$ cat src/rtl/cls_pkg.sv
// Shared definitions for the wide sequential subtractor: FSM states,
// slice width and the index-counter width helper.
package cls_pkg;

    typedef enum logic [1:0] {
        ST_IDLE = 2'd0,
        ST_RUN  = 2'd1,
        ST_DONE = 2'd2
    } cls_state_e;

    localparam int SLICE_W = 16;

    // Width of the slice index; a single-slice build still needs one bit.
    function automatic int idx_width(input int words);
        return (words > 1) ? $clog2(words) : 1;
    endfunction

endpackage

$ cat src/rtl/CLS_16bit.sv
// 16-bit carry-lookahead subtractor slice. Borrow generate/propagate are
// formed per bit, combined per nibble, and the nibble borrows are resolved
// by lookahead. Group generate/propagate are exported so the caller can
// chain slices with bout = gg | (gp & bin).
import cls_pkg::*;

module CLS_16bit (
    input  logic [15:0] a_i,
    input  logic [15:0] b_i,
    input  logic        bin_i,
    output logic [15:0] d_o,
    output logic        gg_o,
    output logic        gp_o
);

    // Bit and nibble borrow lookahead, difference bits and group terms.
    always_comb begin
        logic [15:0] g_v;
        logic [15:0] p_v;
        logic [3:0]  ng_v;
        logic [3:0]  np_v;
        logic [4:0]  nc_v;
        logic [16:0] c_v;
        logic        gg_v;
        logic        gp_v;
        g_v  = ~a_i & b_i;
        p_v  = ~(a_i ^ b_i);
        ng_v = 4'b0000;
        np_v = 4'b0000;
        nc_v = 5'b00000;
        c_v  = 17'b0;
        gg_v = 1'b0;
        gp_v = 1'b1;
        for (int n = 0; n < 4; n++) begin
            ng_v[n] = 1'b0;
            np_v[n] = 1'b1;
            for (int k = 0; k < 4; k++) begin
                ng_v[n] = g_v[4*n+k] | (p_v[4*n+k] & ng_v[n]);
                np_v[n] = np_v[n] & p_v[4*n+k];
            end
        end
        nc_v[0] = bin_i;
        for (int n = 0; n < 4; n++) begin
            nc_v[n+1] = ng_v[n] | (np_v[n] & nc_v[n]);
            gg_v      = ng_v[n] | (np_v[n] & gg_v);
            gp_v      = gp_v & np_v[n];
        end
        for (int n = 0; n < 4; n++) begin
            c_v[4*n] = nc_v[n];
            for (int k = 0; k < 4; k++) begin
                c_v[4*n+k+1] = g_v[4*n+k] | (p_v[4*n+k] & c_v[4*n+k]);
            end
        end
        d_o  = a_i ^ b_i ^ c_v[15:0];
        gg_o = gg_v;
        gp_o = gp_v;
    end

endmodule

$ cat src/rtl/cls_seq_wide.sv
// Wide subtractor sequencer: accepts 16*WORDS-bit operands, subtracts one
// 16-bit slice per cycle (LSB first) through CLS_16bit with the borrow
// chained in a register, then presents diff/bout until accepted.
// Optional zero/ovf flags are built when CLS_SEQ_FLAGS_EN is defined.
import cls_pkg::*;

module cls_seq_wide #(
    parameter int WORDS = 4
) (
    input  logic                   clk,
    input  logic                   rst,
    input  logic                   in_valid,
    output logic                   in_ready,
    input  logic [SLICE_W*WORDS-1:0] in_a,
    input  logic [SLICE_W*WORDS-1:0] in_b,
    input  logic                   bin,
    output logic                   out_valid,
    input  logic                   out_ready,
    output logic [SLICE_W*WORDS-1:0] diff,
    output logic                   bout
`ifdef CLS_SEQ_FLAGS_EN
    ,
    output logic                   zero,
    output logic                   ovf
`endif
);

    localparam int W  = SLICE_W * WORDS;
    localparam int IW = idx_width(WORDS);

    cls_state_e        state_q, state_d;
    logic [IW-1:0]     idx_q, idx_d;
    logic              brw_q, brw_d;
    logic [W-1:0]      a_q, a_d;
    logic [W-1:0]      b_q, b_d;
    logic [W-1:0]      diff_q, diff_d;
    logic              bout_q, bout_d;
`ifdef CLS_SEQ_FLAGS_EN
    logic              zero_q, zero_d;
    logic              ovf_q, ovf_d;
`endif

    logic [SLICE_W-1:0] slice_a_s;
    logic [SLICE_W-1:0] slice_b_s;
    logic [SLICE_W-1:0] slice_d_s;
    logic               slice_gg_s;
    logic               slice_gp_s;
    logic               slice_bout_s;

    assign slice_a_s    = a_q[SLICE_W*idx_q +: SLICE_W];
    assign slice_b_s    = b_q[SLICE_W*idx_q +: SLICE_W];
    assign slice_bout_s = slice_gg_s | (slice_gp_s & brw_q);

    CLS_16bit u_cls (
        .a_i   (slice_a_s),
        .b_i   (slice_b_s),
        .bin_i (brw_q),
        .d_o   (slice_d_s),
        .gg_o  (slice_gg_s),
        .gp_o  (slice_gp_s)
    );

    // Handshake flags decode from state and are held low during reset.
    assign in_ready  = (state_q == ST_IDLE) & ~rst;
    assign out_valid = (state_q == ST_DONE) & ~rst;
    assign diff      = diff_q;
    assign bout      = bout_q;
`ifdef CLS_SEQ_FLAGS_EN
    assign zero      = zero_q;
    assign ovf       = ovf_q;
`endif

    // Next-state: operand capture, per-slice update, result hand-off.
    always_comb begin
        state_d = state_q;
        idx_d   = idx_q;
        brw_d   = brw_q;
        a_d     = a_q;
        b_d     = b_q;
        diff_d  = diff_q;
        bout_d  = bout_q;
`ifdef CLS_SEQ_FLAGS_EN
        zero_d  = zero_q;
        ovf_d   = ovf_q;
`endif
        case (state_q)
            ST_IDLE: begin
                if (in_valid) begin
                    a_d     = in_a;
                    b_d     = in_b;
                    brw_d   = bin;
                    idx_d   = '0;
                    state_d = ST_RUN;
                end else begin
                    state_d = ST_IDLE;
                end
            end
            ST_RUN: begin
                diff_d[SLICE_W*idx_q +: SLICE_W] = slice_d_s;
                brw_d = slice_bout_s;
                idx_d = idx_q + IW'(1);
                if (idx_q == IW'(WORDS - 1)) begin
                    state_d = ST_DONE;
                    bout_d  = slice_bout_s;
`ifdef CLS_SEQ_FLAGS_EN
                    zero_d  = (diff_d == '0);
                    ovf_d   = (a_q[W-1] != b_q[W-1]) & (diff_d[W-1] != a_q[W-1]);
`endif
                end else begin
                    state_d = ST_RUN;
                end
            end
            ST_DONE: begin
                if (out_ready) begin
                    state_d = ST_IDLE;
                end else begin
                    state_d = ST_DONE;
                end
            end
            default: begin
                state_d = ST_IDLE;
            end
        endcase
    end

    // State, operand, borrow and result registers with synchronous reset.
    always_ff @(posedge clk) begin
        if (rst) begin
            state_q <= ST_IDLE;
            idx_q   <= '0;
            brw_q   <= 1'b0;
            a_q     <= '0;
            b_q     <= '0;
            diff_q  <= '0;
            bout_q  <= 1'b0;
`ifdef CLS_SEQ_FLAGS_EN
            zero_q  <= 1'b0;
            ovf_q   <= 1'b0;
`endif
        end else begin
            state_q <= state_d;
            idx_q   <= idx_d;
            brw_q   <= brw_d;
            a_q     <= a_d;
            b_q     <= b_d;
            diff_q  <= diff_d;
            bout_q  <= bout_d;
`ifdef CLS_SEQ_FLAGS_EN
            zero_q  <= zero_d;
            ovf_q   <= ovf_d;
`endif
        end
    end

endmodule

$ cat config.mk
export PLATFORM = asap7
export DESIGN_NAME = cls_seq_wide
export DESIGN_NICKNAME = d
export VERILOG_FILES = /design/src/rtl/cls_pkg.sv /design/src/rtl/CLS_16bit.sv /design/src/rtl/cls_seq_wide.sv
export SDC_FILE = /design/constraint.sdc
export NUM_CORES = 1
export LEC_CHECK = 0
export ABC_CLOCK_PERIOD_IN_PS = 520
export BUFFER_PORTS_ARGS = -buffer_cell BUFx3_ASAP7_75t_R
export CORE_UTILIZATION = 44
export CORNER = BC
export DETAILED_ROUTE_END_ITERATION = 10
export GPL_TIMING_DRIVEN = 0
export PLACE_DENSITY = 0.75
export SYNTH_ARGS = -nofsm -noshare
export SYNTH_HDL_FRONTEND = slang
export SYNTH_HIERARCHICAL = 1
export SYNTH_MINIMUM_KEEP_SIZE = 0
export SYNTH_SLANG_ARGS = --single-unit
$ cat constraint.sdc
# times in ps, capacitances in fF
create_clock -name clk -period 520 [get_ports clk]
set_input_delay 78 -clock clk [delete_from_list [all_inputs] [get_ports clk]]
set_output_delay 78 -clock clk [all_outputs]
set_load 1 [all_outputs]
$ cat asap7_excerpts/config.mk
# Excerpt of asap7/config.mk
# The design's config.mk overrides what is set with ?=.
export DONT_USE_CELLS          = *x1p*_ASAP7* *xp*_ASAP7*
export DONT_USE_CELLS          += SDF* ICG*
export MIN_ROUTING_LAYER       ?= M2
export MIN_CLK_ROUTING_LAYER   ?= M4
export MAX_ROUTING_LAYER       ?= M7
$ cat asap7_excerpts/tech.lef
# Excerpt of asap7/lef/asap7_tech_1x_201209.lef
LAYER M2
  TYPE ROUTING ;
  DIRECTION HORIZONTAL ;
  WIDTH 0.018 ;
  PITCH 0.045 0.036 ;
END M2
LAYER M3
  TYPE ROUTING ;
  DIRECTION VERTICAL ;
  PITCH 0.036 ;
  WIDTH 0.018 ;
END M3
LAYER M4
  TYPE ROUTING ;
  DIRECTION HORIZONTAL ;
  PITCH 0.048 ;
  WIDTH 0.024 ;
END M4
LAYER M5
  TYPE ROUTING ;
  DIRECTION VERTICAL ;
  PITCH 0.048 ;
  WIDTH 0.024 ;
END M5
LAYER M6
  TYPE ROUTING ;
  DIRECTION HORIZONTAL ;
  PITCH 0.064 ;
  WIDTH 0.032 ;
END M6
LAYER M7
  TYPE ROUTING ;
  DIRECTION VERTICAL ;
  PITCH 0.064 ;
  WIDTH 0.032 ;
  TYPE ROUTING ;
  DIRECTION VERTICAL ;
END M7
# Excerpt of asap7/lef/asap7sc7p5t_28_R_1x_220121a.lef
SITE asap7sc7p5t
  CLASS CORE ;
  SIZE 0.054 BY 0.270 ;
END asap7sc7p5t
$ cat asap7_excerpts/setRC.tcl
# Excerpt of asap7/setRC.tcl
# Resistance in kohm and capacitance in fF, per um of wire. Final timing uses extracted values instead.
set_layer_rc -layer M2 -resistance 4.62311E-02 -capacitance 1.84542E-01
set_layer_rc -layer M3 -resistance 3.63251E-02 -capacitance 1.53955E-01
set_layer_rc -layer M4 -resistance 2.03083E-02 -capacitance 1.89434E-01
set_layer_rc -layer M5 -resistance 1.93005E-02 -capacitance 1.71593E-01
set_layer_rc -layer M6 -resistance 1.18619E-02 -capacitance 1.76146E-01
set_layer_rc -layer M7 -resistance 1.25311E-02 -capacitance 1.47030E-01
set_wire_rc -signal -resistance 3.23151E-02 -capacitance 1.73323E-01
set_wire_rc -clock -resistance 5.13971E-02 -capacitance 1.44549E-01
$ cat asap7_excerpts/cells.lib
/* Excerpt of the cell library that the flow read, with its values unchanged. Cells: for some kinds
   of gate, the type with the most instances after synthesis (run 1). Some cells of the worst setup
   path after layout (run 1) are included. Some of that path's arcs have their delay table, with
   only the index points near the path's slews and loads. Of an arc's conditions, only those that
   set its delay on the path are kept. The other tables are samples, cut to their first index
   points. Units and nominal conditions, the same in each file, are given once. Everything else is
   left out. */
/* asap7/lib/NLDM/asap7sc7p5t_AO_RVT_FF_nldm_211120.lib.gz */
library (asap7sc7p5t_AO_RVT_FF_nldm_211120) {
  delay_model : table_lookup;
  capacitive_load_unit (1,ff);
  leakage_power_unit : "1pW";
  time_unit : "1ps";
  voltage_unit : "1V";
  nom_temperature : 0;
  nom_voltage : 0.77;
  operating_conditions (PVT_0P77V_0C) {
    process : 1;
    temperature : 0;
    voltage : 0.77;
  }
  lu_table_template (delay_template_7x7_x1) {
    variable_1 : input_net_transition;
    variable_2 : total_output_net_capacitance;
  }
  cell (AO21x1_ASAP7_75t_R) {
    area : 0.08748;
    pin (Y) {
      direction : output;
      function : "(A1 * A2) + (B)";
      max_capacitance : 46.08;
      timing () {
        related_pin : "B";
        timing_sense : positive_unate;
        timing_type : combinational;
        when : "(!A1 * A2)";
        cell_fall (delay_template_7x7_x1) {
          index_1 ("5, 10, 20, 40");
          index_2 ("5.76, 11.52, 23.04");
          values ( \
            "27.8794, 41.2786, 67.9014", \
            "28.9953, 42.4014, 69.0261", \
            "31.1317, 44.5267, 71.1549", \
            "34.5734, 48.0512, 74.688" \
          );
        }
      }
    }
    pin (A1) {
      direction : input;
      capacitance : 0.620008;
      rise_capacitance : 0.620008;
      fall_capacitance : 0.611597;
    }
    pin (A2) {
      direction : input;
      capacitance : 0.634173;
      rise_capacitance : 0.634173;
      fall_capacitance : 0.634001;
    }
    pin (B) {
      direction : input;
      capacitance : 0.634463;
      rise_capacitance : 0.626818;
      fall_capacitance : 0.634463;
    }
  }
}
/* asap7/lib/NLDM/asap7sc7p5t_INVBUF_RVT_FF_nldm_220122.lib.gz */
library (asap7sc7p5t_INVBUF_RVT_FF_nldm_211120) {
  lu_table_template (delay_template_7x7_x1) {
    variable_1 : input_net_transition;
    variable_2 : total_output_net_capacitance;
  }
  cell (BUFx2_ASAP7_75t_R) {
    area : 0.0729;
    pin (Y) {
      direction : output;
      function : "A";
      max_capacitance : 92.16;
      timing () {
        related_pin : "A";
        timing_sense : positive_unate;
        timing_type : combinational;
        cell_fall (delay_template_7x7_x1) {
          index_1 ("10, 20, 40");
          index_2 ("5.76, 11.52");
          values ( \
            "21.0313, 27.9712", \
            "24.1683, 31.066", \
            "29.1814, 36.1697" \
          );
        }
      }
    }
    pin (A) {
      direction : input;
      capacitance : 0.577042;
      rise_capacitance : 0.577042;
      fall_capacitance : 0.576706;
    }
  }
}
/* asap7/lib/NLDM/asap7sc7p5t_OA_RVT_FF_nldm_211120.lib.gz */
library (asap7sc7p5t_OA_RVT_FF_nldm_211120) {
  power_lut_template (power_template_7x7_x1) {
    variable_1 : input_transition_time;
    variable_2 : total_output_net_capacitance;
  }
  cell (OA211x2_ASAP7_75t_R) {
    area : 0.11664;
    leakage_power () {
      value : 109.87;
    }
    pin (Y) {
      direction : output;
      function : "(A1 * B * C) + (A2 * B * C)";
      max_capacitance : 92.16;
      internal_power () {
        related_pin : "C";
        when : "(!A1 * A2 * B)";
        rise_power (power_template_7x7_x1) {
          index_1 ("5, 10, 20");
          index_2 ("1.44, 2.88");
          values ( \
            "0.241871, 0.248194", \
            "0.239628, 0.245737", \
            "0.236844, 0.242005" \
          );
        }
      }
    }
    pin (A1) {
      direction : input;
      capacitance : 0.541166;
      rise_capacitance : 0.536639;
      fall_capacitance : 0.541166;
    }
    pin (A2) {
      direction : input;
      capacitance : 0.570419;
      rise_capacitance : 0.570067;
      fall_capacitance : 0.570419;
    }
    pin (B) {
      direction : input;
      capacitance : 0.437017;
      rise_capacitance : 0.437017;
      fall_capacitance : 0.430291;
    }
    pin (C) {
      direction : input;
      capacitance : 0.447261;
      rise_capacitance : 0.447261;
      fall_capacitance : 0.439142;
    }
  }
}
/* asap7/lib/NLDM/asap7sc7p5t_SIMPLE_RVT_FF_nldm_211120.lib.gz */
library (asap7sc7p5t_SIMPLE_RVT_FF_nldm_250407) {
  lu_table_template (delay_template_7x7) {
    variable_1 : input_net_transition;
    variable_2 : total_output_net_capacitance;
  }
  cell (AND2x2_ASAP7_75t_R) {
    area : 0.08748;
    pin (Y) {
      direction : output;
      function : "(A * B)";
      max_capacitance : 92.16;
      timing () {
        related_pin : "A";
        timing_sense : positive_unate;
        timing_type : combinational;
        cell_fall (delay_template_7x7) {
          index_1 ("40, 80, 160");
          index_2 ("1.44, 2.88");
          values ( \
            "25.0816, 27.4386", \
            "32.54, 35.0937", \
            "43.3031, 46.1448" \
          );
        }
      }
    }
    pin (A) {
      direction : input;
      capacitance : 0.565527;
      rise_capacitance : 0.565527;
      fall_capacitance : 0.554236;
    }
    pin (B) {
      direction : input;
      capacitance : 0.577011;
      rise_capacitance : 0.576139;
      fall_capacitance : 0.577011;
    }
  }
  cell (FAx1_ASAP7_75t_R) {
    area : 0.20412;
    pin (CON) {
      direction : output;
      function : "(!A * !B) + (!A * !CI) + (!B * !CI)";
      max_capacitance : 46.08;
      timing () {
        related_pin : "CI";
        timing_sense : negative_unate;
        timing_type : combinational;
        when : "(!A * B)";
        cell_rise (delay_template_7x7) {
          index_1 ("5, 10, 20, 40");
          index_2 ("0.72, 1.44");
          values ( \
            "13.4748, 17.357", \
            "14.9002, 18.8075", \
            "17.9819, 21.8717", \
            "23.0376, 27.7676" \
          );
        }
      }
    }
    pin (SN) {
      direction : output;
      function : "(A * B * !CI) + (A * !B * CI) + (!A * B * CI) + (!A * !B * !CI)";
      max_capacitance : 46.08;
    }
    pin (A) {
      direction : input;
      capacitance : 2.04328;
      rise_capacitance : 2.04328;
      fall_capacitance : 2.0414;
    }
    pin (B) {
      direction : input;
      capacitance : 2.24198;
      rise_capacitance : 2.23871;
      fall_capacitance : 2.24198;
    }
    pin (CI) {
      direction : input;
      capacitance : 1.65129;
      rise_capacitance : 1.64904;
      fall_capacitance : 1.65129;
    }
  }
  cell (NAND2x1_ASAP7_75t_R) {
    area : 0.08748;
    cell_leakage_power : 73.0228;
    leakage_power () {
      value : 73.0228;
    }
    pin (Y) {
      direction : output;
      function : "(!A) + (!B)";
      max_capacitance : 46.08;
    }
    pin (A) {
      direction : input;
      capacitance : 1.07898;
      rise_capacitance : 1.07898;
      fall_capacitance : 1.04531;
    }
    pin (B) {
      direction : input;
      capacitance : 1.08055;
      rise_capacitance : 1.07894;
      fall_capacitance : 1.08055;
    }
  }
  cell (NAND2x2_ASAP7_75t_R) {
    area : 0.1458;
    pin (Y) {
      direction : output;
      function : "(!A) + (!B)";
      max_capacitance : 92.16;
      timing () {
        related_pin : "B";
        timing_sense : negative_unate;
        timing_type : combinational;
        cell_rise (delay_template_7x7) {
          index_1 ("10, 20, 40");
          index_2 ("1.44, 2.88");
          values ( \
            "7.92297, 10.0419", \
            "10.1703, 12.9648", \
            "13.4707, 17.103" \
          );
        }
      }
    }
    pin (A) {
      direction : input;
      capacitance : 2.09909;
      rise_capacitance : 2.09909;
      fall_capacitance : 2.03619;
    }
    pin (B) {
      direction : input;
      capacitance : 2.22176;
      rise_capacitance : 2.21795;
      fall_capacitance : 2.22176;
    }
  }
}
/* asap7/lib/NLDM/asap7sc7p5t_SEQ_RVT_FF_nldm_220123.lib */
library (asap7sc7p5t_SEQ_RVT_FF_nldm_220123) {
  power_lut_template (passive_power_template_7x1) {
    variable_1 : input_transition_time;
  }
  cell (DFFHQNx1_ASAP7_75t_R) {
    area : 0.2916;
    leakage_power () {
      value : 150.698;
    }
    pin (QN) {
      direction : output;
      function : "IQN";
      max_capacitance : 46.08;
    }
    pin (CLK) {
      direction : input;
      capacitance : 0.52201;
      rise_capacitance : 0.517449;
      fall_capacitance : 0.52201;
      internal_power () {
        when : "(!D * !QN)";
        fall_power (passive_power_template_7x1) {
          index_1 ("5, 10");
          values ( \
            "0.729938, 0.724046" \
          );
        }
      }
    }
    pin (D) {
      direction : input;
      capacitance : 0.62135;
      rise_capacitance : 0.62135;
      fall_capacitance : 0.619256;
    }
    ff (IQN,IQNN) {
      clocked_on : "CLK";
      next_state : "!D";
    }
  }
}
# [Yosys cells after proc, flatten, opt, wreduce, memory -nomap -nowiden]
# Index checks and enable logic that the tools add are counted.
[totals] wordCells=116 register_bits=198 in_bits=133 output_inout_bits=67
[classes] bitwise=85 add_sub_neg=2 n_eq_ne=4 shift=4 reduce_logical=5 mux=9
[op_table] cell="64-bit by 7-bit indexed part select with 16-bit output" count=2
[op_table] cell="64-bit bitwise mux" count=1
[op_table] cell="16-bit by 34-bit variable shift with 64-bit output (first input constant)" count=1
[op_table] cell="16-bit by 34-bit indexed part select with 64-bit output" count=1
[op_table] cell="1-bit AND" count=48
[op_table] cell="6-bit negation with 34-bit output" count=1
[op_table] cell="16-bit inverter" count=2
[op_table] cell="16-bit XOR" count=2
[op_table] cell="1-bit OR" count=31
[op_table] cell="16-bit AND" count=1
[op_table] cell="2-bit 2-to-1 mux" count=3
[op_table] cell="2-bit one-hot mux with 3 select lines" count=1
[op_table] cell="2-bit AND reduction" count=3
[op_table] cell="2-bit equality test (second input constant)" count=2
[op_table] cell="2-bit one-hot mux with 2 select lines" count=1
[op_table] cell="2-bit by 1-bit adder with 2-bit output (second input constant)" count=1
[op_table] cell="2-bit by 1-bit equality test with 1-bit output (second input constant)" count=1
[op_table] cell="2-bit logical NOT" count=1
[op_table] cell="1-bit 2-to-1 mux" count=2
[op_table] cell="2-bit inequality test (second input constant)" count=1
[op_table] cell="1-bit one-hot mux with 2 select lines" count=1
[op_table] cell="2-bit nonzero test" count=1
[op_table] cell="1-bit inverter" count=1

# [Logic depth before layout (Yosys ltp)]
# Gate-level depths: netlist (run 1).
[depth] depth_word=23 depth_mapped=19 mapped_depth_nobuf=17

# [Modules after synthesis]
# Netlist (run 1), hierarchy kept.
[modules_own_cells] module="cls_seq_wide" n_inst=1 seq_area_each_um2=57.737 cells_each=991 area_each_um2=131.220
[modules_own_cells] module="CLS_16bit" n_inst=1 seq_area_each_um2=0.000 cells_each=98 area_each_um2=11.606

# [Worst setup path before layout (run 1)]
# No wires, ideal clock.
[synth_path] path_type="reg-to-reg" start="register idx_q[0]" end="register diff_q[14] (netlist: diff[14])" path_stages_with_launch=18 slack_ps=113.3 synth_period_minus_slack_ps=406.7 path_buffers=3 arrival_ps=391.5 t_required_ps=504.8 setup_time_ps=15.2 cell_sequence="DFFHQNx1 -> BUFx2 -> BUFx2 -> BUFx2 -> OA211x2 -> AO21x1 -> XNOR2x1 -> AND5x2 -> NAND2x2 -> OAI21x1 -> AO221x2 -> FAx1 -> INVx1 -> FAx1 -> INVx1 -> FAx1 -> AND3x1 -> AO21x1"
[synth_between] word_cells_on_any_way=68 cone_classes="1 x add/sub; 4 x shift; 1 x mux; 62 x bitwise"
[synth_lines] element="from (decl)" line_no="cls_seq_wide.sv:32" rtl="logic [IW-1:0] idx_q, idx_d;"
[synth_lines] element="from (signal assigned)" line_no="cls_seq_wide.sv:142" rtl="idx_q <= idx_d;"
[synth_lines] element="64-bit by 7-bit indexed part select with 16-bit output *" line_no="cls_seq_wide.sv:51" rtl="assign slice_b_s = b_q[SLICE_W*idx_q +: SLICE_W];"
[synth_lines] element="net slice_b_s[1]" line_no="cls_seq_wide.sv:44" rtl="logic [SLICE_W-1:0] slice_b_s;"
[synth_lines] element="16-bit XOR" line_no="CLS_16bit.sv:27" rtl="p_v = ~(a_i ^ b_i);"
[synth_lines] element="16-bit inverter" line_no="CLS_16bit.sv:27"
[synth_lines] element="1-bit AND" line_no="CLS_16bit.sv:38" rtl="ng_v[n] = g_v[4*n+k] | (p_v[4*n+k] & ng_v[n]);"
[synth_lines] element="1-bit OR" line_no="CLS_16bit.sv:38"
[synth_lines] element="1-bit AND" line_no="CLS_16bit.sv:38"
[synth_lines] element="1-bit OR" line_no="CLS_16bit.sv:38"
[synth_lines] element="(+7 left out)"
[synth_lines] element="1-bit AND *" line_no="CLS_16bit.sv:51" rtl="c_v[4*n+k+1] = g_v[4*n+k] | (p_v[4*n+k] & c_v[4*n+k]);"
[synth_lines] element="1-bit OR *" line_no="CLS_16bit.sv:51"
[synth_lines] element="1-bit AND *" line_no="CLS_16bit.sv:51"
[synth_lines] element="1-bit OR *" line_no="CLS_16bit.sv:51"
[synth_lines] element="16-bit XOR *" line_no="CLS_16bit.sv:54" rtl="d_o = a_i ^ b_i ^ c_v[15:0];"
[synth_lines] element="net slice_d_s[14]" line_no="cls_seq_wide.sv:45" rtl="logic [SLICE_W-1:0] slice_d_s;"
[synth_lines] element="16-bit by 34-bit indexed part select with 64-bit output *" line_no="cls_seq_wide.sv:99" rtl="diff_d[SLICE_W*idx_q +: SLICE_W] = slice_d_s;"
[synth_lines] element="64-bit bitwise mux *" line_no="cls_seq_wide.sv:99"
[synth_lines] element="to (signal assigned)" line_no="cls_seq_wide.sv:146" rtl="diff_q <= diff_d;"
[synth_lines] element="to (decl)" line_no="cls_seq_wide.sv:36" rtl="logic [W-1:0] diff_q, diff_d;"
# The timed path passes the listed nets; every way through them passes the cells marked *.
# A chain may end at the register's enable or synchronous reset.

# [Final worst setup path (run 1)]
[layout_path] start="register idx_q[0]" end="register diff_q[46] (netlist: diff[46])"
# Same word-level chain as after synthesis.

# [Use of the excerpt's cells after synthesis (run 1)]
[synth_cell_usage] cell="DFFHQNx1" count=198 total_area_um2=57.737
[synth_cell_usage] cell="OA211x2" count=196 total_area_um2=22.861
[synth_cell_usage] cell="NAND2x1" count=196 total_area_um2=17.146
[synth_cell_usage] cell="AO21x1" count=57 total_area_um2=4.986
[synth_cell_usage] cell="BUFx2" count=57 total_area_um2=4.155
[synth_cell_usage] cell="AND2x2" count=20 total_area_um2=1.750
[synth_cell_usage] cell="FAx1" count=12 total_area_um2=2.449
[synth_cell_usage] cell="NAND2x2" count=1 total_area_um2=0.146
[synth_cell_usage] cell="other types (28)" count=352 total_area_um2=31.595
[synth_cell_usage] cell="all cells" count=1089 total_area_um2=142.826

# [Cell delays on the worst setup path of the routed design (run 1)]
# Extracted parasitics: loads include the wires, and delays are computed at the effective capacitance, not at the whole load.
[layout_launch] path_type="reg-to-reg" launch_clk_at_ps=64.1
[layout_path_arcs] cell="DFFHQNx1" pins="CLK -> QN" edge_in_out="rise -> fall" wire_delay_in_ps=0.0 input_transition_ps=15.1 fanout=3 load_cap_fF=2.04 arc_delay_ps=41.0 t_out_ps=105.2
[layout_path_arcs] cell="BUFx2" pins="A -> Y" edge_in_out="fall -> fall" wire_delay_in_ps=0.1 input_transition_ps=20.9 fanout=10 load_cap_fF=9.86 arc_delay_ps=28.3 t_out_ps=133.5
[layout_path_arcs] cell="BUFx2" pins="A -> Y" edge_in_out="fall -> fall" wire_delay_in_ps=1.3 input_transition_ps=30.0 fanout=10 load_cap_fF=8.61 arc_delay_ps=29.5 t_out_ps=164.3
[layout_path_arcs] cell="BUFx2" pins="A -> Y" edge_in_out="fall -> fall" wire_delay_in_ps=1.2 input_transition_ps=26.5 fanout=10 load_cap_fF=7.63 arc_delay_ps=27.2 t_out_ps=192.7
[layout_path_arcs] cell="OA211x2" pins="A2 -> Y" edge_in_out="fall -> fall" wire_delay_in_ps=2.1 input_transition_ps=24.7 fanout=1 load_cap_fF=1.10 arc_delay_ps=27.2 t_out_ps=222.0
[layout_path_arcs] cell="AO21x1" pins="B -> Y" edge_in_out="fall -> fall" wire_delay_in_ps=0.2 input_transition_ps=10.2 fanout=4 load_cap_fF=6.54 arc_delay_ps=29.7 t_out_ps=251.8
[layout_path_arcs] cell="XNOR2x1" pins="B -> Y" edge_in_out="fall -> fall" wire_delay_in_ps=1.8 input_transition_ps=38.2 fanout=1 load_cap_fF=1.09 arc_delay_ps=22.2 t_out_ps=275.8
[layout_path_arcs] cell="AND5x2" pins="E -> Y" edge_in_out="fall -> fall" wire_delay_in_ps=0.1 input_transition_ps=14.4 fanout=2 load_cap_fF=3.13 arc_delay_ps=26.4 t_out_ps=302.3
[layout_path_arcs] cell="NAND2x2" pins="B -> Y" edge_in_out="fall -> rise" wire_delay_in_ps=0.3 input_transition_ps=12.5 fanout=1 load_cap_fF=1.77 arc_delay_ps=8.9 t_out_ps=311.5
[layout_path_arcs] cell="OAI21x1" pins="B -> Y" edge_in_out="rise -> fall" wire_delay_in_ps=0.3 input_transition_ps=15.9 fanout=3 load_cap_fF=3.31 arc_delay_ps=14.8 t_out_ps=326.6
[layout_path_arcs] cell="AO221x2" pins="B2 -> Y" edge_in_out="fall -> fall" wire_delay_in_ps=0.2 input_transition_ps=21.7 fanout=1 load_cap_fF=2.02 arc_delay_ps=29.8 t_out_ps=356.5
[layout_path_arcs] cell="FAx1" pins="CI -> CON" edge_in_out="fall -> rise" wire_delay_in_ps=0.3 input_transition_ps=12.0 fanout=1 load_cap_fF=0.77 arc_delay_ps=15.8 t_out_ps=372.6
[layout_path_arcs] cell="INVx1" pins="A -> Y" edge_in_out="rise -> fall" wire_delay_in_ps=0.0 input_transition_ps=27.6 fanout=1 load_cap_fF=1.69 arc_delay_ps=12.0 t_out_ps=384.6
[layout_path_arcs] cell="FAx1" pins="CI -> CON" edge_in_out="fall -> rise" wire_delay_in_ps=0.1 input_transition_ps=15.1 fanout=1 load_cap_fF=0.77 arc_delay_ps=16.7 t_out_ps=401.5
[layout_path_arcs] cell="INVx1" pins="A -> Y" edge_in_out="rise -> fall" wire_delay_in_ps=0.0 input_transition_ps=28.2 fanout=1 load_cap_fF=1.71 arc_delay_ps=12.2 t_out_ps=413.7
[layout_path_arcs] cell="FAx1" pins="CI -> SN" edge_in_out="fall -> fall" wire_delay_in_ps=0.1 input_transition_ps=15.3 fanout=4 load_cap_fF=4.70 arc_delay_ps=75.3 t_out_ps=489.1
[layout_path_arcs] cell="AND2x2" pins="A -> Y" edge_in_out="fall -> fall" wire_delay_in_ps=1.7 input_transition_ps=97.4 fanout=1 load_cap_fF=0.77 arc_delay_ps=33.7 t_out_ps=524.5
[layout_path_arcs] cell="OA21x2" pins="A1 -> Y" edge_in_out="fall -> fall" wire_delay_in_ps=0.1 input_transition_ps=8.7 fanout=1 load_cap_fF=0.69 arc_delay_ps=16.5 t_out_ps=541.0
[layout_path_end] arrival_ps=541.0 t_required_ps=580.4 slack_ps=39.4

==> summary.txt, run 1 <==
status - complete, no violations
slowest stage delay, CP - 75 ps
Synth Instances - 1089
syn nets - 1234
Total Routing Usage GR - 10.11%
min-delay src - in_a[26]
IO Port Bufs - 198
Setup TNS - 0 ps
yosys warns - 33
Initial Utilization - 44.57%
ys async rst share - 0%
share of cells above drive strength 1 - 47.01%
peak supply drop - 3.114 mV
critical path capture point type - register
Iteration-0 DRC Markers - 340
DR pass1 iterations - 4
period utilisation layout - 92.43%
ys flop type - DFFHQNx1
hold_ws - 26.24 ps
Vias/cell - 7.234
vias in the first global route - 9667
Placed Cells - 1419
Placeable Area - 320.4 µm²
Setup CP Type - reg -> reg
global-route wire length before repair - 5102 µm
actual slew at the worst max-slew pin - 109.6 ps
reg-to-reg endpoint - diff[46]
gr ovfl total - 0
Die W - 20.02 µm
Clock Skew - 9.616 ps
min cycle time layout - 480.6 ps
most frequent cell after synthesis - DFFHQNx1
CP max-delay cell - FAx1
GP Congestion - 0.5753
Synth cell types - 36
CP Max Fanout - 10
Worst path top cell family by delay - compound AO/OA/AOI/OAI gates
antenna cells - 0
H-tree depth - 4
top cells by count, synth - 198 x DFFHQNx1, 196 x NAND2x1, 196 x OA211x2, 119 x INVx1
row count - 66
Setup Buffers After CTS - 0
Routed WL - 3365 µm
count of final hold-check violations - 0
relative slew slack - 65.75%
Worst Path Required - 580 ps
Startpoint Class - register
pin count of the biggest net entering global routing - 19
die area - 400.6 µm²
post-cts sizing count - 0
RSZ-0062 raised after global routing - false
hold buffer count at CTS - 0
DRC - 0
syn_area_per_cell - 0.1312 µm²
most area-hungry cell type in the Yosys netlist - DFFHQNx1
hold worst-path end - a_q[26]
Routed WL per cell - 2.319 µm
clock buffer depth - 2
fmax - 2081 MHz
PnR Total Power - 1.598 mW
largest cells by area after synthesis - DFFHQNx1 40%, OA211x2 16%, NAND2x1 12%
Power Density - 9322 nW/µm²
area grow syn2layout - 20.03%
worst-path cell chain - BUFx2 > BUFx2 > BUFx2 > OA211x2 > AO21x1 > XNOR2x1 > AND5x2 > NAND2x2 > OAI21x1 > AO221x2 > FAx1 > INVx1 > FAx1 > INVx1 > FAx1 > AND2x2 > OA21x2
worst r2r src - idx_q[0]
Hold Path Depth - 2
max-cap violation count - 0
Leakage - 117.5 nW
M2 WL - 1329 µm
synthesis-stage register bit count - 198
CTS Root Buffer Type - BUFx4
M4 wire length - 368 µm
top cell type's share of synthesized area - 40.42%
worst-case reg-to-reg path depth - 17
clock insertion delay at the later pin of the skew report - 69 ps
final core utilization - 53.50%
DP Wirelength - 2670 µm
Nets - 1451
DR WL M3 - 1555 µm
WP data arrival - 541 ps
Final Non-Filler Cells - 1451
Slew Viols, Final - 0
DR vias - 10500
# IOs - 200
Final ANT Viol Nets - 0
Die Y - 20.02 µm
part of the Yosys area used for sequential elements - 40.42%
HP Class - in -> reg
CTS tree - built
Sink Count - 198
R2R setup slack - 39 ps
clock-pin slew on the worst setup and hold paths - 18 ps
fill cell count - 1602
CP bufs+invs - 5
CTS Buf Count - 17
synthesized area - 142.8 µm²
final setup vio count - 0
==> sequential cells by signal (all words and copies together), names as in the netlist <==
register  cells
a_q          64
state_q       2
diff         64
idx_q         2
brw_q         1
b_q          64
bout          1
==> cells in the final DEF, fill, tap and decap left out, types with 2 or more instances in the layout <==
| master | instances |
|---|---|
| INVx5 | 2 |
| BUFx10 | 16 |
| INVx3 | 4 |
| AO221x1 | 2 |
| OR3x1 | 9 |
| MAJx2 | 5 |
| NOR3x1 | 2 |
| BUFx24 | 4 |
| CKINVDCx6p67 | 3 |
| INVx1 | 119 |
| AND4x1 | 4 |
| NOR2x1 | 35 |
| DFFHQNx1 | 198 |
| AND3x1 | 24 |
| OAI21x1 | 34 |
| BUFx4f | 8 |
| FAx1 | 12 |
| AND2x2 | 20 |
| BUFx12f | 11 |
| OR2x2 | 35 |
| OA21x2 | 19 |
| OA211x2 | 196 |
| BUFx2 | 57 |
| BUFx3 | 205 |
| NAND2x1 | 196 |
| AO21x1 | 57 |
| BUFx6f | 6 |
| XNOR2x2 | 8 |
| XOR2x2 | 6 |
| XNOR2x1 | 4 |
| INVx2 | 5 |
| CKINVDCx5p33 | 2 |
==> cells by family (layout without fill, tap and decap cells) <==
logic type / Yosys count / after routing / synth area share [%]
and+or+nand+nor: 328 / 328 / 20.48
adders and majority gates: 17 / 17 / 2.174
xor gates and xnor gates: 18 / 18 / 2.062
AOI/OAI and AO/OA: 313 / 313 / 24.34
DFF: 198 / 198 / 40.42
buffers and inverters: 215 / 445 / 10.52
==> how the worst max path moves through the flow <==
stage | slack, ps | cells after the start | end | from
finish | 39 | 17 | diff[46] | idx_q[0]
global route | 28 | 17 | diff[46] | idx_q[0]
CTS | 43 | 17 | diff[46] | idx_q[0]
detailed placement | 44 | 17 | diff[46] | idx_q[0]
global placement | 47 | 17 | diff[46] | idx_q[0]
floorplan | 113 | 17 | diff[14] | idx_q[0]
==> layout make-up <==
class,count,area (µm²),share of cell area (%)
multi-input cells,676,70.06,40.87
flip-flops and latches,198,57.74,33.68
repair buffers,198,17.32,10.10
plain buffers,87,9.229,5.384
inverters,128,5.803,3.385
clock buffers,23,5.351,3.121
well taps,132,3.849,2.245
clock inverters,9,2.085,1.216
==> per-stage QoR <==
step	area [µm²]	worst slack, ps
after CTS	171.4	42.69
final	171.4	39.36
after global placement	164.0	47.15
after detailed placement	164.0	43.78
after global routing	171.4	27.55
after floorplan	142.8	113.3
==> metal layers <==
layer,vias to the layer above,GRT usage (%),part of all wire (%)
M1,4040,-,-
M2,5642,24.43,39
M3,710,19.54,46
M4,105,2.712,11
M5,0,2.678,3.3
M6,0,0,0
M7,-,0,0
==> power breakdown <==
part	leakage, nW	internal, mW	switching, mW
combinational	79.4	0.193	0.193
sequential	32.1	0.629	0.0333
clock	6.05	0.309	0.241
total	118	1.13	0.468
(Power assumes the default switching activity.)
==> run 2: changes to the inputs <==
- CORE_MARGIN: default -> 3
==> run 2 against run 1 <==
Setup slack got worse by 7.6 ps. Critical path type unchanged. Clock skew down 4.0 ps. Clock power fell by 7.8%. Routed wire length grew 15%. Highest routed layer unchanged. Largest power group unchanged. Fmax down 1.6%. Register-to-register slack worse by 8 ps. Core utilization grew 0.24 points. Via count is 1.9% lower. Final cell count decreased by 0.34%.
==> summary.txt, run 2 (synthesis results as in run 1) <==
DRC - 0 (unchanged)
sequential share of power - 42.6% (+1.2 points)
peak supply drop - 3.012 mV (-3.3%)
sw power - 0.4508 mW (-3.6%)
CP Max Fanout - 10 (unchanged)
vias in the first global route - 9575 (-0.95%)
status - complete, no violations
Power Density - 9170 nW/µm² (-1.6%)
gr ovfl total - 0 (unchanged)
global route hottest layer - M2
Sink Count - 198 (unchanged)
critical path capture point type - register
M4 Track Usage GR - 4.639% (+1.9 points)
R2R setup slack - 32 ps (-8 ps)
Total Routing Usage GR - 7.821% (-2.3 points)
most frequent cells in the layout - 205 x BUFx3, 198 x DFFHQNx1, 196 x NAND2x1, 196 x OA211x2, 119 x INVx1
reg-to-reg endpoint - diff[46]
antenna cells - 0 (unchanged)
Slew Viols, Final - 0 (unchanged)
Vias/cell - 7.120 (-1.6%)
actual slew at the worst max-slew pin - 107.5 ps (-2.061 ps)
Setup CP Type - reg -> reg
M2 global-route usage - 16.54% (-7.9 points)
WP data arrival - 550 ps (+8 ps)
commonest non-fill, non-tap cell in the layout - BUFx3
die area - 576.8 µm² (+44%)
Final Non-Filler Cells - 1446 (-0.34%)
Iteration-0 DRC Markers - 257 (-24%)
post-cts sizing count - 0 (unchanged)
final setup vio count - 0 (unchanged)
H-tree depth - 4 (unchanged)
internal power - 1.104 mW (-2.3%)
Hold Path Depth - 2 (unchanged)
Placeable Area - 315.6 µm² (-1.5%)
Nets - 1451 (unchanged)
worst-path cell chain - BUFx2 > BUFx2 > BUFx2 > OA211x2 > AO21x1 > XNOR2x1 > AND5x2 > NAND2x2 > OAI21x1 > AO221x2 > FAx1 > INVx1 > FAx1 > INVx1 > FAx1 > AND2x2 > OA21x2
DP Wirelength - 3159 µm (+18%)
hold buffer count at CTS - 0 (unchanged)
min-delay src - in_a[43]
slowest stage delay, CP - 77 ps (+2 ps)
Switching Fraction - 28.98% (-0.27 points)
CTS tree - built
Clock power frac - 32.6% (-1.8 points)
Die W - 24.02 µm (+20%)
Initial Utilization - 45.26% (+0.69 points)
# IOs - 200 (unchanged)
relative slew slack - 66.39% (+0.64 points)
share of cells above drive strength 1 - 46.88% (-0.12 points)
Worst Path Required - 581 ps (about the same)
period utilisation layout - 93.90% (+1.5 points)
Routed WL per cell - 2.665 µm (+15%)
Placed Cells - 1417 (-0.14%)
area grow syn2layout - 18.74%
fmax - 2048 MHz (-1.6%)
count of final hold-check violations - 0 (unchanged)
Die Y - 24.02 µm (+20%)
RSZ-0062 raised after global routing - false
GP Congestion - 0.5990 (+4.1%)
max-cap violation count - 0 (unchanged)
HP Class - in -> reg
DR vias - 10300 (-1.9%)
Setup TNS - 0 ps (unchanged)
CTS Buf Count - 17 (unchanged)
clock-pin slew on the worst setup and hold paths - 17 ps (about the same)
DR pass1 iterations - 4 (unchanged)
Routed WL - 3853 µm (+15%)
PnR Total Power - 1.555 mW (-2.7%)
clock buffer depth - 2 (unchanged)
row count - 65 (-1.5%)
Leakage - 116.8 nW (-0.58%)
Startpoint Class - register
Final ANT Viol Nets - 0 (unchanged)
clock insertion delay at the later pin of the skew report - 66 ps (-3 ps)
hold worst-path end - a_q[43]
min cycle time layout - 488.3 ps (+7.637 ps)
Clock Skew - 5.612 ps (-4.004 ps)
IO Port Bufs - 198 (unchanged)
CP startpoint - idx_q[0]
worst-case reg-to-reg path depth - 17 (unchanged)
CTS Root Buffer Type - BUFx4
pin count of the biggest net entering global routing - 17 (-2)
Combinational Power Share - 24.8% (+0.7 points)
Setup Buffers After CTS - 0 (unchanged)
worst r2r src - idx_q[0]
GR Util M3 - 13.77% (-5.8 points)
global-route wire length before repair - 5600 µm (+9.8%)
CP max-delay cell - FAx1
run 2: cell types whose count changed in the layout (fill, tap and decap cells not counted), sizes merged:
cell,previous run,this run
CKINVDC,5,0
INV,132,135
BUF,308,307
run 2: area by class of cell:
class	instances	area (µm²)
well taps	130	3.791
flip-flops and latches	198	57.74
multi-input cells	676	70.06
fillers	1695	146.0
inverters	128	5.803
repair buffers	198	17.32
clock inverters	7	0.6707
clock buffers	22	4.986
plain buffers	87	9.229
run 2: power groups by stage:
stage | Clock, mW | Sequential (mW) | Combinational (mW)
6_report | 0.507 | 0.663 | 0.386
5_1_grt | 0.524 | 0.665 | 0.403
4_1_cts | 0.508 | 0.663 | 0.387
3_5_place_dp | 0 | 0.681 | 0.386
3_3_place_gp | 0 | 0.681 | 0.384
2_1_floorplan | 0 | 0.676 | 0.292
run 2: worst max-delay path by stage:
| stage | end | slack [ps] | cells past startpoint |
|---|---|---|---|
| floorplan | diff[14] | 113 | 17 |
| global placement | diff[46] | 42 | 17 |
| detailed placement | diff[46] | 40 | 17 |
| CTS | diff[46] | 38 | 17 |
| global route | diff[46] | 24 | 17 |
| finish | diff[46] | 32 | 17 |
run 2: metal layers:
layer	part of all wire [%]	routed length (µm)	vias to the layer above
M7	0	0	-
M6	0	0	0
M5	6.5	252	0
M4	14	540	129
M3	42	1633	630
M2	37	1426	5505
M1	-	-	4032
run 2: worst max-delay path: cells and delay by family, from the launching register on:
family,cells,cell delay (ps)
AO/OA/AOI/OAI,5,120
buffers and inverters,5,110
adder cells (fa/ha/maj),3,110
AND/OR/NAND/NOR,3,69
flip-flops,1,41
XOR/XNOR,1,22
run 2: per-stage QoR:
stage / hold WS (ps) / setup WS [ps] / instance area [µm²] / utilization (%)
4_1_cts: 27.57 / 37.61 / 169.6 / 53.74
5_1_grt: 26.38 / 23.70 / 169.6 / 53.74
2_1_floorplan: 48.67 / 113.3 / 142.8 / -
3_5_place_dp: 50.13 / 39.81 / 163.9 / 51.95
3_3_place_gp: 50.32 / 41.85 / 163.9 / 51.95
6_report: 29.26 / 31.72 / 169.6 / 53.74
==> run 3: changes to the inputs <==
- ABC_CLOCK_PERIOD_IN_PS: 520 -> 495
- CTS_BUF_LIST: default -> BUFx2_ASAP7_75t_R BUFx4_ASAP7_75t_R BUFx8_ASAP7_75t_R
- clock period: 520 -> 495 ps (I/O delays scaled with it)
==> run 3 against run 2 <==
Sequential power up 4.8%. First-iteration DRC count rose by 3.9%. Sequential share of layout area is 0.33 points higher. Critical path type unchanged. Largest cell class unchanged.
==> summary.txt, run 3 (synthesis results as in run 1) <==
Iteration-0 DRC Markers - 267 (+3.9%)
GP Congestion - 0.5990 (unchanged)
DRC - 0 (unchanged)
Setup TNS - 0 ps (unchanged)
area grow syn2layout - 17.62%
Final Non-Filler Cells - 1447 (+0.069%)
fill cell count - 1702 (+0.41%)
antenna cells - 0 (unchanged)
Design Area, Final - 168.0 µm² (-0.95%)
CTS Buf Count - 17 (unchanged)
CP Max Fanout - 10 (unchanged)
sw power - 0.4671 mW (+3.6%)
min cycle time layout - 478.8 ps (-9.452 ps)
vias in the first global route - 9587 (+0.13%)
Combinational Power Share - 27.3% (+2.5 points)
DP Worst Slack - 14.81 ps (-25.00 ps)
fmax - 2088 MHz (+2.0%)
Sink Count - 198 (unchanged)
PnR Total Power - 1.500 mW (-3.6%)
global-route wire length before repair - 5594 µm (-0.11%)
Vias/cell - 7.115 (about the same)
critical path capture point type - register
CTS Root Buffer Type - BUFx4
Clock Skew - 5.277 ps (-0.3350 ps)
final core utilization - 53.23% (-0.51 points)
Power Density - 8928 nW/µm² (-2.6%)
Slew Viols, Final - 0 (unchanged)
DR vias - 10300 (-0.0097%)
CTS tree - built
Die Y - 24.02 µm (unchanged)
count of final hold-check violations - 0 (unchanged)
share of cells above drive strength 1 - 46.92% (about the same)
hold_ws - 29.80 ps (+0.5349 ps)
actual slew at the worst max-slew pin - 111.1 ps (+3.565 ps)
IO Port Bufs - 198 (unchanged)
clock buffer depth - 2 (unchanged)
final setup vio count - 0 (unchanged)
Setup CP Type - reg -> reg
# IOs - 200 (unchanged)
HP Class - in -> reg
status - complete, no violations
Die W - 24.02 µm (unchanged)
Switching Fraction - 31.14% (+2.2 points)
Clock power frac - 26.4% (-6.2 points)
Routed WL per cell - 2.664 µm (about the same)
Worst Path Required - 553 ps (-28 ps)
Startpoint Class - register
gr ovfl total - 0 (unchanged)
pin count of the biggest net entering global routing - 17 (unchanged)
Initial Utilization - 45.26% (unchanged)
Routed WL - 3855 µm (about the same)
row count - 65 (unchanged)
WP data arrival - 537 ps (-12 ps)
clock insertion delay at the later pin of the skew report - 62 ps (-4 ps)
Reg area - 57.74 µm² (unchanged)
Leakage - 114.8 nW (-1.7%)
relative slew slack - 65.28% (-1.1 points)
Total Routing Usage GR - 7.811% (-0.010 points)
Nets - 1452 (+0.069%)
peak supply drop - 2.763 mV (-8.3%)
clock-pin slew on the worst setup and hold paths - 17 ps (about the same)
most frequent cells in the layout - 206 x BUFx3, 198 x DFFHQNx1, 196 x NAND2x1, 196 x OA211x2, 119 x INVx1
Worst Setup Slack, final - 16.17 ps (-15.55 ps)
Multi-input gate area - 70.06 µm² (unchanged)
placed cell area - 163.9 µm² (unchanged)
DP Wirelength - 3159 µm (unchanged)
Placed Cells - 1417 (unchanged)
sequential share of power - 46.3% (+3.7 points)
commonest non-fill, non-tap cell in the layout - BUFx3
RSZ-0062 raised after global routing - false
H-tree depth - 4 (unchanged)
period utilisation layout - 96.73% (+2.8 points)
max-cap violation count - 0 (unchanged)
DR pass1 iterations - 4 (unchanged)
Final ANT Viol Nets - 0 (unchanged)
die area - 576.8 µm² (unchanged)
internal power - 1.033 mW (-6.5%)
Placeable Area - 315.6 µm² (unchanged)
==> run 3: layout make-up <==
class                      instances  share of cell area, %
buffer                            87                  5.494
clock buffer                      18                  1.771
clock inverter                    11                 0.5902
inverter                         128                  3.454
multi-input combinational        676                  41.70
sequential                       198                  34.37
tap                              130                  2.257
timing repair buffer             199                  10.36
==> run 3: worst max-delay path, cell delays in order, from the launching register on <==
cell and delay, ps:
DFFHQNx1 42, BUFx2 28, BUFx2 30, BUFx2 27, OA211x2 28, AO21x1 30, XNOR2x1 22, AND5x2 26
NAND2x2 9, OAI21x1 15, AO21x1 22, FAx1 16, INVx1 12, FAx1 17, INVx1 13, FAx1 77
AND2x2 34, OA21x2 16
==> run 3: path summary, 6_finish.rpt <==
kind         startpoint        to  slack (ps)  cells past startpoint
max            idx_q[0]  diff[42]          16                     17
min            in_a[43]   a_q[43]          30                      2
max reg2reg    idx_q[0]  diff[42]          16                     17
min reg2reg     diff[5]   diff[5]          50                      2
==> run 3: metal layers <==
layer | wire length, µm | share of wire (%) | up-vias | track usage (%)
M7 | 0 | 0 | - | 0
M6 | 0 | 0 | 0 | 0
M5 | 254 | 6.6 | 0 | 3.605
M4 | 533 | 14 | 132 | 4.639
M3 | 1633 | 42 | 629 | 13.72
M2 | 1433 | 37 | 5499 | 16.55
M1 | - | - | 4035 | -
==> run 3: what timing repair did <==
action | CTS | global route
hold buffers | 0 | 0
endpoints found under the setup margin | 0 | 1
resized for setup | 0 | 0
setup buffers | 0 | 1
==> run 3: power by group through the flow <==
stage               registers, mW  clock network [mW]  logic (mW)
floorplan                   0.710                   0       0.307
global route                0.697               0.414       0.427
detailed placement          0.715                   0       0.406
finish                      0.695               0.396       0.409
CTS                         0.696               0.397       0.407
global placement            0.715                   0       0.403
